### src/rtl/mux_gate_pkg.sv
// Shared definitions for the mux-gate arbiter: op codes, FSM state encoding
// and a small op-decoding helper.
package mux_gate_pkg;

    // Op codes carried on req_op; each maps to an (i0, i1) pair per slice.
    localparam logic [2:0] OP_AND  = 3'd0;
    localparam logic [2:0] OP_OR   = 3'd1;
    localparam logic [2:0] OP_NAND = 3'd2;
    localparam logic [2:0] OP_NOR  = 3'd3;
    localparam logic [2:0] OP_NOT  = 3'd4;
    localparam logic [2:0] OP_XOR  = 3'd5;
    localparam logic [2:0] OP_XNOR = 3'd6;
    localparam logic [2:0] OP_ILL  = 3'd7;

    // Result register occupancy.
    typedef enum logic {
        ST_EMPTY = 1'b0,
        ST_FULL  = 1'b1
    } state_t;

    // True for the one op code that has no gate function.
    function automatic logic isIllegal(input logic [2:0] op);
        return op == OP_ILL;
    endfunction

endpackage

### src/rtl/Mux2x1.sv
// Single-bit 2:1 multiplexer; one slice of the shared gate datapath.
module Mux2x1 (
    input  logic i0,
    input  logic i1,
    input  logic s,
    output logic y
);

    assign y = s ? i1 : i0;

endmodule

### src/rtl/mux_gate_cfg.sv
// Translates an op code and operand B into the per-bit i0/i1 inputs of the
// Mux2x1 slices. Operand A drives the slice selects, so every op becomes
// "pick i1 where a=1, i0 where a=0".
module mux_gate_cfg
    import mux_gate_pkg::*;
#(
    parameter int WIDTH = 8
) (
    input  logic [2:0]       op,
    input  logic [WIDTH-1:0] b,
    output logic [WIDTH-1:0] i0,
    output logic [WIDTH-1:0] i1
);

    // Select the slice data inputs for the requested op.
    always_comb begin
        // NOTE: every output gets a default before the case so no path infers a latch.
        i0 = '0;
        i1 = '0;
        unique case (op)
            OP_AND:  begin i0 = '0;  i1 = b;  end
            OP_OR:   begin i0 = b;   i1 = '1; end
            OP_NAND: begin i0 = '1;  i1 = ~b; end
            OP_NOR:  begin i0 = ~b;  i1 = '0; end
            OP_NOT:  begin i0 = '1;  i1 = '0; end
            OP_XOR:  begin i0 = b;   i1 = ~b; end
            OP_XNOR: begin i0 = ~b;  i1 = b;  end
            OP_ILL:  begin i0 = '0;  i1 = '0; end
            default: begin i0 = '0;  i1 = '0; end
        endcase
    end

endmodule

### src/rtl/mux_gate_arbiter.sv
// Round-robin arbiter sharing one WIDTH-bit Mux2x1 gate unit among NREQ
// requesters, with a one-deep registered result on a valid/ready port.
// Optional feature: define MUX_GATE_ERR_EN to add the resp_err output,
// which flags results produced from the illegal op code.
module mux_gate_arbiter
    import mux_gate_pkg::*;
#(
    parameter  int NREQ  = 4,
    parameter  int WIDTH = 8,
    localparam int IDW   = $clog2(NREQ)
) (
    input  logic                  clk,
    input  logic                  rst_n,
    input  logic [NREQ-1:0]       req_valid,
    output logic [NREQ-1:0]       req_ready,
    input  logic [3*NREQ-1:0]     req_op,
    input  logic [WIDTH*NREQ-1:0] req_a,
    input  logic [WIDTH*NREQ-1:0] req_b,
    output logic                  resp_valid,
    input  logic                  resp_ready,
    output logic [IDW-1:0]        resp_id,
    output logic [WIDTH-1:0]      resp_data
`ifdef MUX_GATE_ERR_EN
    ,
    output logic                  resp_err
`endif
);

    state_t           state;
    state_t           nextState;
    logic [IDW-1:0]   ptr;
    logic [IDW-1:0]   winner;
    logic             found;
    logic             anyValid;
    logic             grantAllowed;
    logic             doGrant;
    logic [2:0]       selOp;
    logic [WIDTH-1:0] selA;
    logic [WIDTH-1:0] selB;
    logic [WIDTH-1:0] sliceI0;
    logic [WIDTH-1:0] sliceI1;
    logic [WIDTH-1:0] muxOut;

    assign anyValid = |req_valid;

    // Round-robin search: first valid requester at or after ptr, wrapping.
    always_comb begin
        found  = 1'b0;
        winner = '0;
        for (int i = 0; i < NREQ; i++) begin
            if (!found && req_valid[(int'(ptr) + i) % NREQ]) begin
                found  = 1'b1;
                winner = IDW'((int'(ptr) + i) % NREQ);
            end
        end
    end

    // A grant may only happen when the result slot is free or being drained this cycle.
    always_comb begin
        grantAllowed = rst_n && ((state == ST_EMPTY) || resp_ready);
        doGrant      = grantAllowed && found;
        req_ready    = doGrant ? (NREQ'(1) << winner) : '0;
    end

    // Route the winner's operands to the shared gate unit.
    always_comb begin
        selOp = req_op[3*int'(winner) +: 3];
        selA  = req_a[WIDTH*int'(winner) +: WIDTH];
        selB  = req_b[WIDTH*int'(winner) +: WIDTH];
    end

    mux_gate_cfg #(
        .WIDTH (WIDTH)
    ) u_cfg (
        .op (selOp),
        .b  (selB),
        .i0 (sliceI0),
        .i1 (sliceI1)
    );

    for (genvar k = 0; k < WIDTH; k++) begin : g_slice
        Mux2x1 u_mux (
            .i0 (sliceI0[k]),
            .i1 (sliceI1[k]),
            .s  (selA[k]),
            .y  (muxOut[k])
        );
    end

    // FSM state register.
    always_ff @(posedge clk) begin
        // NOTE: non-blocking assignments keep every flop sampling pre-edge values.
        if (!rst_n) state <= ST_EMPTY;
        else        state <= nextState;
    end

    // FSM next state: fill on any request, drain when consumed with nothing new.
    always_comb begin
        nextState = state;
        unique case (state)
            ST_EMPTY: if (anyValid) nextState = ST_FULL;
            ST_FULL:  if (resp_ready && !anyValid) nextState = ST_EMPTY;
            default:  nextState = ST_EMPTY;
        endcase
    end

    // FSM outputs: the result port is valid exactly while the slot is full.
    always_comb begin
        resp_valid = (state == ST_FULL);
    end

    // Round-robin pointer advances past the winner on each grant only.
    always_ff @(posedge clk) begin
        if (!rst_n)       ptr <= '0;
        else if (doGrant) ptr <= (winner == IDW'(NREQ - 1)) ? '0 : winner + 1'b1;
    end

    // Result register: load on grant, otherwise hold for the consumer.
    always_ff @(posedge clk) begin
        // NOTE: the result register is reset because its contents are observable outputs.
        if (!rst_n) begin
            resp_id   <= '0;
            resp_data <= '0;
        end else if (doGrant) begin
            resp_id   <= winner;
            resp_data <= muxOut;
        end
    end

`ifdef MUX_GATE_ERR_EN
    // Error flag travels with the result it describes.
    always_ff @(posedge clk) begin
        if (!rst_n)       resp_err <= 1'b0;
        else if (doGrant) resp_err <= isIllegal(selOp);
    end
`endif

endmodule
### config.mk
export PLATFORM = ihp-sg13g2
export DESIGN_NAME = mux_gate_arbiter
export DESIGN_NICKNAME = d
export VERILOG_FILES = /design/src/rtl/mux_gate_pkg.sv /design/src/rtl/Mux2x1.sv /design/src/rtl/mux_gate_cfg.sv /design/src/rtl/mux_gate_arbiter.sv
export SDC_FILE = /design/constraint.sdc
export NUM_CORES = 1
export LEC_CHECK = 0
export ABC_AREA = 0
export BUFFER_PORTS_ARGS = -buffer_cell sg13g2_buf_2
export CAP_MARGIN = 20
export CORE_MARGIN = 20
export CORE_UTILIZATION = 30
export DETAILED_ROUTE_END_ITERATION = 6
export GPL_TIMING_DRIVEN = 0
export PLACE_DENSITY = 0.59
export SLEW_MARGIN = 40
export SYNTH_ARGS = -nofsm -noshare
export SYNTH_HDL_FRONTEND = slang
export SYNTH_SLANG_ARGS = --single-unit
### constraint.sdc
create_clock -name clk -period 2.53 [get_ports clk]
set_clock_uncertainty 0.1 [all_clocks]
set_input_delay 0.1265 -clock clk [delete_from_list [all_inputs] [get_ports clk]]
set_output_delay 0.1265 -clock clk [all_outputs]
set_load 0.02 [all_outputs]
# Yosys cells after proc, flatten, opt, wreduce, memory -nomap -nowiden
# Cells that the tools add are included.
word_totals:
  output_inout_bits: 15
  input_bits: 83
  regBits: 13
  word_cells: 87
op_classes:
  bitwise_logic: 5
  n_reduce_logical: 23
  multipliers: 1
  eq_ne: 8
  add_sub_neg: 4
  muxes: 34
  order_cmp: 4
  shifts: 4
ops:
  columns: ["op", "count"]
  rows:
  - ["$pmux W8 S4", 2]
  - ["$shiftx A32 B6 Y8", 2]
  - ["$mux W1", 21]
  - ["$reduce_or A2 Y1", 9]
  - ["$eq A3 B3 Y1 const B", 4]
  - ["$lt A3 B4 Y1 const B", 3]
  - ["$shiftx A12 B5 Y3", 1]
  - ["$mux W2", 5]
  - ["$bmux W1 S2", 4]
  - ["$not A8 Y8", 1]
  - ["$eq A3 B2 Y1 const B", 2]
  - ["$logic_and A1 B1 Y1", 6]
  - ["$add A2 B1 Y2 const B", 2]
  - ["$add A2 B2 Y2 const B", 2]
  - ["$logic_not A1 Y1", 4]
  - ["$mul A2 B2 Y4 const A", 1]
  - ["$mux W4", 1]
  - ["$reduce_or A4 Y1", 1]
  - ["$shl A1 B2 Y4 const A", 1]
  - ["$and A1 B1 Y1 const A", 3]
  - ["$eq A3 B1 Y1 const B", 1]
  - ["$logic_not A3 Y1", 1]
  - ["$lt A2 B3 Y1 const B", 1]
  - ["$reduce_or A3 Y1", 1]
  - ["4 further kinds", 4]

# Logic depth before layout (Yosys ltp)
# Gate-level depths: netlist (run 1).
logic_depth:
  depth_word: 20
  ltp_mapped: 11
  ltp_nobuf: 8

# Hierarchy
# Synthesis (run 1) repeated with hierarchy kept, for this count alone.
unflattened:
  cells_unflattened: 202
  area_unflattened_um2: 3238.6
modules_own_cells:
  columns: ["module", "area_each_um2", "cells_each", "seq_area_each_um2", "n_inst"]
  rows:
  - ["mux_gate_arbiter", 2068.3, 102, 636.9, 1]
  - ["mux_gate_cfg", 1025.1, 92, 0.0, 1]
  - ["Mux2x1", 18.1, 1, 0.0, 8]

# Least setup slack after synthesis (run 1)
# OpenSTA, ideal clock, no wires.
synth_path:
  kind: "flip-flop to flip-flop"
  start: "register ptr[0]"
  end: "register resp_data[0]"
  arrival_time_ns: 1.309
  required_ns: 2.306
  period_less_slack_ns: 1.533
  path_stages_with_launch: 11
  setup_time_ns: 0.124
  setup_slack_ns: 0.997
  path_buffers: 3
  path_cell_list: "dfrbpq_1 -> nor2b_1 -> nor4_1 -> a21oi_1 -> buf_4 -> buf_4 -> buf_4 -> mux2_1 -> a21oi_1 -> o21ai_1 -> a21oi_1"
synth_via:
  elab_chain_len: 18
  elab_cells_between_ends: 52
  cone_classes: "add/sub: 3; mul: 1; eq/ne: 7; shift: 3; mux: 22; bitwise: 1; reduce/logical: 15"
synth_rtl:
  columns: ["element", "line", "text"]
  rows:
  - ["start, declared", "mux_gate_arbiter.sv:31", "logic [IDW-1:0] ptr;"]
  - ["start signal, assigned", "mux_gate_arbiter.sv:115", "else if (doGrant) ptr <= (winner == IDW'(NREQ - 1)) ? '0 : winner + 1'b1;"]
  - ["$add A2 B1 Y2 or $bmux W1 S2 (tied branches)", "mux_gate_arbiter.sv:51, mux_gate_arbiter.sv:53", null]
  - ["$bmux W1 S2 or $mux W1 (tied branches)", "mux_gate_arbiter.sv:51", "if (!found && req_valid[(int'(ptr) + i) % NREQ]) begin"]
  - ["$mux W1 (implied by the code)", "mux_gate_arbiter.sv:51", null]
  - ["$mux W1 (implied by the code) or $logic_not A1 Y1 (tied branches)", "mux_gate_arbiter.sv:51", null]
  - ["$logic_and A1 B1 Y1", "mux_gate_arbiter.sv:51", null]
  - ["$mux W1", "mux_gate_arbiter.sv:51", null]
  - ["$logic_not A1 Y1", "mux_gate_arbiter.sv:51", null]
  - ["$logic_and A1 B1 Y1", "mux_gate_arbiter.sv:51", null]
  - ["[2 not listed]", null, null]
  - ["$logic_and A1 B1 Y1", "mux_gate_arbiter.sv:51", null]
  - ["$mux W2", "mux_gate_arbiter.sv:51", null]
  - ["$mul A2 B2 Y4", "mux_gate_arbiter.sv:67", "selOp = req_op[3*int'(winner) +: 3];"]
  - ["$shiftx A12 B5 Y3", "mux_gate_arbiter.sv:67", null]
  - ["$eq A3 B2 Y1 (tied with other cells)", "mux_gate_cfg.sv:20", "unique case (op)"]
  - ["$reduce_or A3 Y1 (no source line) or $reduce_or A2 Y1 (tied branches)", null, null]
  - ["$pmux W8 S4", "mux_gate_cfg.sv:20", null]
  - ["$mux W1", "Mux2x1.sv:9", "assign y = s ? i1 : i0;"]
  - ["end signal, assigned", "mux_gate_arbiter.sv:126", "resp_data <= muxOut;"]
  - ["end, declared", "mux_gate_arbiter.sv:22", "output logic [WIDTH-1:0] resp_data"]
# Several ways; a longest one is shown, not always the timed one. The select of a mux whose other input is x is not followed.
# A chain may end at the register's enable or synchronous reset.

# Worst setup path in the final report (run 1)
layout_path:
  start: "register ptr[0]"
  end: "register resp_data[4]"
# Same word-level chain as after synthesis.

==> results.tsv, run 1 <==
metric	value	unit
finalSetupViolations	0	
cp_num_buf_inv	6	
drive_above_1_share	34.5	%
cpPeakStageDelay	0.24	ns
vias_per_cell	5.82	
drc_errors	0	
cts-resized-gates	3	
achievable-frequency	431	MHz
final_common_cell	buf_2	
grt_max_degree	9	
finalWirelength	9880	um
ioPinCount	98	
period_share	91.7	%
critPathKind	flop to flop	
dr.pass1.iters	4	
fin_crit	2.32	ns
postCtsSetupRepairBufs	0	
ys_types	27	
pre_cts_slack	-0.245	ns
cp_max_fo	8	
worst_slack	0.210	ns
ys_warn_count	1	
cts_sinks	13	
crit_family	buffers and inverters	
wl_per_cell	28.6	um
fin_tns_setup	0	ns
drv_slew	0	
grt_overflow	0	
synth_cells	216	
grt_busiest_layer	Metal2	
finalHoldViolations	0	
dp_hpwl	8610	um
grt.total_usage	6.22	%
insertion_delay	0.17	ns
grt_pass1_wl	14800	um
antenna_found_initial	0	
start_kind	flop	
final_cells	345	
rows	27	
nFillCells	697	
fanout_violations	0	
core	10700	sq um
synth_area	3340	sq um
grt_use_metal3	9.78	%
status	complete, no violations	
cellPowerDensity	225	nW/um^2
hold_class	input port to flop	
dieArea	21200	sq um
port-buffer-count	97	
die_y	146	um
power.leakage	414	nW
clk_pin_slew	0.05	ns
clk_path_buf_depth	2	
num_vias	2007	
layout_common_cells	buf_2 (104), a21oi_1 (34), o21ai_1 (26), mux2_1 (24), mux4_1 (21)	
initial_core_util	31.1	%
rsz0062_at_grt	no	
syn_avg_cell_area	15.5	sq um
path_cells	nor2b_1 > or2_1 > a22oi_1 > buf_8 > buf_2 > buf_8 > buf_2 > mux4_1 > nand2_2 > buf_4 > buf_1 > a21oi_1 > o21ai_1 > a21oi_1	
finalNetCount	429	
cpMaxStageDelayCell	mux4_1	
use_metal4	0	%
diodes	0	
die_width	146	um
ys_seq_area_share	19.1	%
nWellTaps	0	
first_iter_violations	81	
root_buffer	buf_4	
cp-end-kind	flop	
gp_congestion	0.597	
cp.arrival	2.27	ns
drv_cap	0	
cp.required	2.48	ns
final_util	41.8	%
maxSlewHeadroom	90.6	%
use_metal2	15.8	%
cts_buffers	3	
dpl.cell_count	341	
worst_pin_slew	0.236	ns
cts_tree	done	
ant_nets	0	
ir_worst_vdd	0.00148	V
cts_hold_buf	0	
grt_pass1_vias	2183	
ctsHtreeMaxLevel	1	
syn_to_final_growth	34.3	%
synth-seq-cells	13	
-- area by class of cell --
type	instances	area (sq um)	area share (%)
Multi-Input combinational cell	172	2400	53.4
Timing Repair Buffer	113	1000	22.4
Sequential cell	13	637	14.2
Buffer	16	230	5.14
Tie cell	13	94.3	2.10
Inverter	14	76.2	1.70
Clock buffer	3	43.5	0.971
Clock inverter	1	5.44	0.121
-- state kept, by name, indices dropped and copies added (netlist names) --
register and cells:
resp_data 8, ptr 2, resp_id 2, resp_valid 1
-- layer usage --
| layer | wire, um | vias up |
|---|---|---|
| Metal5 | 0 | - |
| Metal2 | 5330 | 902 |
| Metal1 | - | 1076 |
| Metal4 | 194 | 0 |
| Metal3 | 4360 | 29 |
-- path summary, 6_finish.rpt --
check             depth (start not counted)       start           end  slack [ns]
setup / recovery                         14      ptr[0]  resp_data[4]        0.21
hold / removal                            3       rst_n        ptr[0]        0.03
setup reg to reg                         14      ptr[0]  resp_data[4]        0.21
hold reg to reg                           2  resp_id[1]    resp_id[1]        0.20
-- cell usage after synthesis --
cell      number  area share (%)
buf_8          4             2.8
buf_1          3            0.65
xor2_1         1            0.43
a21o_1         1            0.38
nor2b_1        4             1.1
mux2_1        24              13
o21ai_1       26             7.1
or2_1         16             4.3
buf_2          3            0.81
inv_1         14             2.3
dfrbpq_1      13              19
and3_1         1            0.38
nand2b_1       8             2.2
nand2_2        1            0.33
buf_4          6             2.6
and2_1         2            0.54
and4_1         1            0.43
a22oi_1        2            0.65
a21oi_1       35             9.5
nand2_1        7             1.5
tiehi          1            0.22
mux4_1        21              24
nor2_1         9             2.0
nor4_1         2            0.65
nor3_1         2            0.54
nand3_1        7             1.9
nand4_1        2            0.65
-- tightest hold or removal path: cells and delay by family --
family                 cells  cell delay (ns)
buffers and inverters      1             0.06
and+or+nand+nor            1             0.04
AOI/OAI and AO/OA          1             0.05
-- report_power, final --
part | total [mW] | internal [mW] | switching [mW]
clock network | 0.0878 | 0.0449 | 0.0426
registers | 0.314 | 0.306 | 0.00802
logic | 0.606 | 0.329 | 0.276
total | 1.01 | 0.680 | 0.327
-- kinds of logic after synthesis --
family	after synthesis	share of synthesized area [%]
buf+inv	30	9.18
compound gates	64	17.6
xor+xnor	1	0.435
simple gates	62	16.5
flops	13	19.1
mux	45	37.0
other cells	1	0.217
-- per-stage QoR --
stage | total power, mW | hold WS (ns) | instance area, sq um
after CTS | 1.01 | 0.0264 | 4480
after floorplan | 0.758 | 0.135 | 3430
after global placement | 0.891 | 0.190 | 4310
after detailed placement | 0.923 | 0.194 | 4420
final | 1.01 | 0.0306 | 4490
after global routing | 1.07 | 0.0436 | 4490
Power figures use the tool's default switching activity.
==> inputs of run 2 (changes only) <==
- ABC_AREA: 0 -> 1
- PLACE_DENSITY: 0.59 -> 0.58
- REMOVE_ABC_BUFFERS: unset -> 1
==> run 2 against run 1 <==
Wire length grew 16%; worst setup slack gained 0.0086 ns; synthesized cell count grew 77%; final area grew 14%; first-iteration DRC count grew 51%; via count grew 36%; hold slack gained 0.023 ns; cell count grew 52%; register-to-register slack is essentially flat; critical path depth grew 12; global-route usage grew 0.39 points; critical path type unchanged.
==> results.tsv, run 2 <==
metric	value	unit	change
fin_crit	2.31	ns	-0.00859 ns
die_y	152	um	+4.5%
finalSetupViolations	0		unchanged
cp_max_fo	8		unchanged
muxShareOfSynthArea	0	%	-37 points
status	complete, no violations		
root_buffer	buf_4		
synth-seq-cells	13		unchanged
port-buffer-count	97		unchanged
core	11800	sq um	+10%
ctsHtreeMaxLevel	1		unchanged
achievable-frequency	433	MHz	+0.37%
rr_startpoint	ptr[0]		
largest-register	resp_data		
vias_per_cell	5.22		-10%
period_share	91.4	%	-0.34 points
worstHoldStart	rst_n		
synthXorXnorAreaFrac	1.16	%	+0.72 points
clk_pin_slew	0.05	ns	about the same
cts_tree	done		
rows	28		+3.7%
antenna_found_initial	0		unchanged
synth_compound_area_share	8.42	%	-9.2 points
synth_commonest_cells	nand2_1 (85), nor2_1 (53), inv_1 (41), nor2b_1 (40), nand3_1 (39)		
largest_reg_flops	8		unchanged
nWellTaps	0		unchanged
first_iter_violations	122		+51%
reg2reg_depth	26		+12
grt_pass1_vias	2819		+29%
clk_path_buf_depth	2		unchanged
synth_comb_area_leader	simple AND/OR/NAND/NOR gates		
fin_tns_setup	0	ns	unchanged
ioPinCount	98		unchanged
synth_simple_gate_area_share	61.9	%	+45 points
yosysTopAreaCell	dfrbpq_1		
grt.total_usage	6.61	%	+0.39 points
cts_sinks	13		unchanged
gp_congestion	0.611		+2.5%
ys_types	27		unchanged
grt_pass1_wl	17700	um	+20%
use_metal2	15.6	%	-0.25 points
start_kind	flop		
drv_cap	0		unchanged
synthTopCellsByArea	dfrbpq_1 (17%), nand2_1 (16%), nor2_1 (10%), nor2b_1 (9.6%), nand3_1 (9.4%)		
worst_pin_slew	0.237	ns	+0.000746 ns
syn_avg_cell_area	9.84	sq um	-36%
final_util	43.1	%	+1.3 points
dp_hpwl	9760	um	+13%
maxSlewHeadroom	90.5	%	about the same
finalNetCount	607		+41%
finalWirelength	11500	um	+16%
drive_above_1_share	30.6	%	-3.9 points
dr.pass1.iters	4		unchanged
insertion_delay	0.17	ns	about the same
synthFlopType	dfrbpq_1		
grt_overflow	0		unchanged
num_vias	2732		+36%
die_width	152	um	+4.5%
hold_depth	3		unchanged
cp-end-kind	flop		
nFillCells	809		+16%
cp.required	2.48	ns	about the same
dieArea	23100	sq um	+9.2%
grt_use_metal3	11.2	%	+1.5 points
diodes	0		unchanged
cp.arrival	2.27	ns	about the same
drv_slew	0		unchanged
synth.most_common_cell	nand2_1		
grt_max_degree	9		unchanged
layout_common_cells	buf_2 (100), nand2_1 (81), nor2_1 (51), inv_1 (42)		
ys_seq_area_share	16.9	%	-2.2 points
r2r_end	resp_data[4]		
hold_class	input port to flop		
initial_core_util	31.8	%	+0.70 points
synth_cells	383		+77%
critPathKind	flop to flop		
syn_to_final_growth	35.2	%	
placed_area	4740	sq um	+7.1%
reg.largest.list	resp_data: 8 flops, ptr: 2 flops, resp_id: 2 flops		
wl_per_cell	22.0	um	-23%
design_area	5100	sq um	+14%
fanout_violations	0		unchanged
synth_top_area_share	16.9	%	-7.1 points
grt_busiest_layer	Metal2		
cts_buffers	3		unchanged
finalHoldWorstSlack	0.0539	ns	+0.0233 ns
r2r_slack	0.22	ns	about the same
ys_warn_count	1		unchanged
ant_nets	0		unchanged
final_common_cell	buf_2		
drc_errors	0		unchanged
synth_area	3770	sq um	+13%
use_metal4	0.0983	%	+0.098 points
finalHoldViolations	0		unchanged
whs_endpoint	resp_valid		
-- run 2: cell types whose count changed after synthesis, sizes merged, moves of 24 or more --
cell | previous run | this run
mux2 | 24 | 0
inv | 14 | 43
nand3 | 7 | 39
nand2 | 8 | 103
nor2 | 9 | 64
nor2b | 4 | 41
-- run 2: final cells by class --
type,instances,area [sq um],area share (%)
clock buffers,3,43.5,0.854
clock inverters,1,5.44,0.107
inverters,43,238,4.66
multi-input cells,313,2720,53.4
flip-flops and latches,13,639,12.5
tie cells,13,94.3,1.85
repair buffers,137,1360,26.6
-- run 2: kinds of logic after synthesis --
family                 after synthesis
AND/OR/NAND/NOR                    277
flip-flops                          13
other                                1
buffers and inverters               56
XOR/XNOR                             3
AO/OA/AOI/OAI                       33
-- run 2: worst max-delay path by stage --
stage,startpoint,endpoint,slack [ns],depth (start not counted)
global route,ptr[0],resp_data[5],-0.004,22
global placement,ptr[0],resp_data[6],-0.75,16
detailed placement,ptr[0],resp_data[5],-0.81,22
CTS,ptr[0],resp_data[4],0.04,25
floorplan,ptr[0],resp_data[0],0.08,16
finish,ptr[0],resp_data[4],0.22,26
-- run 2: repair_timing --
action                     CTS  global route
setup endpoints to repair    9             8
pin swaps                    3            13
hold endpoints to repair     0             0
cloned                       0             0
setup buffers                4            11
hold buffers                 0             0
gates resized for setup     16            20
-- run 2: critical path, cell delays in order, from the launching register on --
cell and delay [ns]:
dfrbpq_2 0.20, buf_8 0.09, inv_2 0.03, buf_2 0.11, nand2_1 0.09, nand2_2 0.05, nand2_1 0.06, nand2_2 0.07
nor2_2 0.05, nand2_2 0.04, nand3_1 0.09, buf_2 0.10, buf_4 0.10, nand2_2 0.05, buf_4 0.12, nor2b_1 0.04
nor2_1 0.07, nand2_2 0.10, buf_8 0.11, nand2_2 0.06, nand2_2 0.07, nor2_2 0.07, buf_8 0.09, nand2_1 0.05
nand3_1 0.04, nand2_1 0.07, a21oi_1 0.07
-- run 2: through the flow --
step	worst slack (ns)	cells
floorplan	0.0841	382
global route	-0.00402	523
finish	0.219	523
detailed placement	-0.808	506
CTS	0.0438	512
global placement	-0.749	479
-- run 2: routing by layer --
layer	part of all wire (%)	routed length, um	up-vias
Metal1	-	-	1489
Metal2	50	5740	1198
Metal3	48	5520	45
Metal4	1.9	220	0
Metal5	0	0	-
Power of run 2 is left out: the tool's default activity adds up to more than one toggle a clock period on the data nets, which glitch-free logic cannot reach.
==> inputs of run 3 (changes only) <==
==> constraint.sdc (replaced) <==
create_clock -name clk -period 2.53 [get_ports clk]
set_clock_uncertainty 0.1 [all_clocks]
set_input_delay 0.3795 -clock clk [delete_from_list [all_inputs] [get_ports clk]]
set_output_delay 0.3795 -clock clk [all_outputs]
set_load 0.02 [all_outputs]
==> run 3 against run 2 <==
Register-to-register slack is essentially flat; final area hardly changed; critical path depth is 9 lower; maximum frequency down 0.23%; via count fell by 0.11%.
==> results.tsv, run 3 (same netlist as run 2, synthesis figures left out) <==
metric	value	unit	change
fin_crit	2.32	ns	+0.00540 ns
gp_congestion	0.611		unchanged
core	11800	sq um	unchanged
drv_slew	0		unchanged
cts_buffers	3		unchanged
num_vias	2729		-0.11%
rows	28		unchanged
clk_pin_slew	0.05	ns	about the same
crit_family	buffers and inverters		
metal2Wirelength	5630	um	-2.0%
wl_metal4	324	um	+47%
nFillCells	808		-0.12%
die_y	152	um	unchanged
placed_area	4740	sq um	unchanged
cp_max_fo	8		unchanged
dp_hpwl	9760	um	unchanged
final_common_cell	buf_2		
finalSetupViolations	0		unchanged
cts_tree	done		
cpMostUsedCell	nand2_2		
cpMaxStageDelayCell	dfrbpq_2		
period_share	91.6	%	+0.21 points
grt_max_degree	9		unchanged
cp.arrival	1.84	ns	-0.43 ns
crit_start	ptr[0]		
wl_metal3	5520	um	about the same
finalNetCount	607		unchanged
ant_nets	0		unchanged
cp-end-kind	output port		
grt_pass1_vias	2819		unchanged
hold_class	flop to flop		
largest-register	resp_data		
critPathKind	flop to output port		
first_iter_violations	126		+3.3%
ctsHtreeMaxLevel	1		unchanged
finalWirelength	11500	um	-0.10%
clk_path_buf_depth	2		unchanged
rr_startpoint	ptr[0]		
cp.required	2.05	ns	-0.43 ns
ioPinCount	98		unchanged
status	complete, no violations		
drive_above_1_share	30.4	%	-0.19 points
grt_overflow	0		unchanged
insertion_delay	0.17	ns	about the same
finalHoldViolations	0		unchanged
cts_sinks	13		unchanged
vias_per_cell	5.22		-0.11%
largest_reg_flops	8		unchanged
drv_cap	0		unchanged
start_kind	flop		
finalHoldWorstSlack	0.204	ns	+0.150 ns
drc_errors	0		unchanged
dpl.cell_count	506		unchanged
root_buffer	buf_4		
path_cells	buf_8 > inv_2 > buf_2 > nand2_2 > nand2_2 > inv_1 > nand2_1 > nor2_1 > nand2_1 > nand3_1 > nand2_2 > buf_8 > buf_4 > nor2_2 > inv_1 > nor2_1 > buf_2		
grt.total_usage	6.61	%	unchanged
dieArea	23100	sq um	unchanged
grt_pass1_wl	17700	um	unchanged
fanout_violations	0		unchanged
reg.largest.list	resp_data: 8 flops, ptr: 2 flops, resp_id: 2 flops		
cp_num_buf_inv	8		unchanged
nWellTaps	0		unchanged
worstHoldStart	resp_data[4]		
dr.pass1.iters	4		unchanged
syn_to_final_growth	35.2	%	about the same
diodes	0		unchanged
port-buffer-count	97		unchanged
maxSlewHeadroom	90.6	%	about the same
antenna_found_initial	0		unchanged
achievable-frequency	432	MHz	-0.23%
cpPeakStageDelay	0.20	ns	about the same
fin_tns_setup	0	ns	unchanged
final_cells	523		unchanged
initial_core_util	31.8	%	unchanged
worst_pin_slew	0.235	ns	-0.00187 ns
wl_per_cell	21.9	um	-0.10%
routed.top_layer	Metal4		
die_width	152	um	unchanged
design_area	5090	sq um	about the same
layout_common_cells	buf_2 (99), nand2_1 (81), nor2_1 (51), inv_1 (42)		
## run 3: changes by cell type in the layout (fill, tap and decap cells not counted)
cell	delta
buf_2	-1
buf_1	+1
## run 3: path summary, 6_finish.rpt
check | to | slack [ns] | cells after the start
setup / recovery | req_ready[1] | 0.21 | 17
hold / removal | resp_data[4] | 0.20 | 2
setup reg to reg | resp_data[4] | 0.23 | 26
hold reg to reg | resp_data[4] | 0.20 | 2
## run 3: metrics by stage
| step | util (%) | setup slack (ns) |
|---|---|---|
| 2_1_floorplan | - | 0.0723 |
| 3_3_place_gp | 38.4 | -0.749 |
| 3_5_place_dp | 40.0 | -0.808 |
| 4_1_cts | 41.2 | 0.0170 |
| 5_1_grt | 43.0 | -0.00402 |
| 6_report | 43.0 | 0.213 |
## run 3: final cells by class
| type | instances | area [sq um] | area share [%] |
|---|---|---|---|
| Clock buffer | 3 | 43.5 | 0.855 |
| Clock inverter | 1 | 5.44 | 0.107 |
| Inverter | 43 | 238 | 4.67 |
| Multi-Input combinational cell | 313 | 2720 | 53.4 |
| Sequential cell | 13 | 639 | 12.5 |
| Tie cell | 13 | 94.3 | 1.85 |
| Timing Repair Buffer | 137 | 1360 | 26.6 |
## run 3: tightest hold or removal path: stages (launching register included)
cell,delay (ns)
dfrbpq_1,0.18
nand2_1,0.04
a21oi_1,0.05
## run 3: routing by layer
metal	vias to the layer above	GRT usage, %
Metal1	1489	-
Metal2	1185	15.6
Metal3	55	11.2
Metal4	0	0.0983
Metal5	-	0
## run 3: timing repair
item                                    CTS  global route
resized for setup                        16            20
hold endpoints to repair                  0             0
pin swaps                                 3            13
setup buffers                             4            11
hold buffers                              0             0
endpoints found under the setup margin   10             9
Power of run 3 is left out for the same reason.
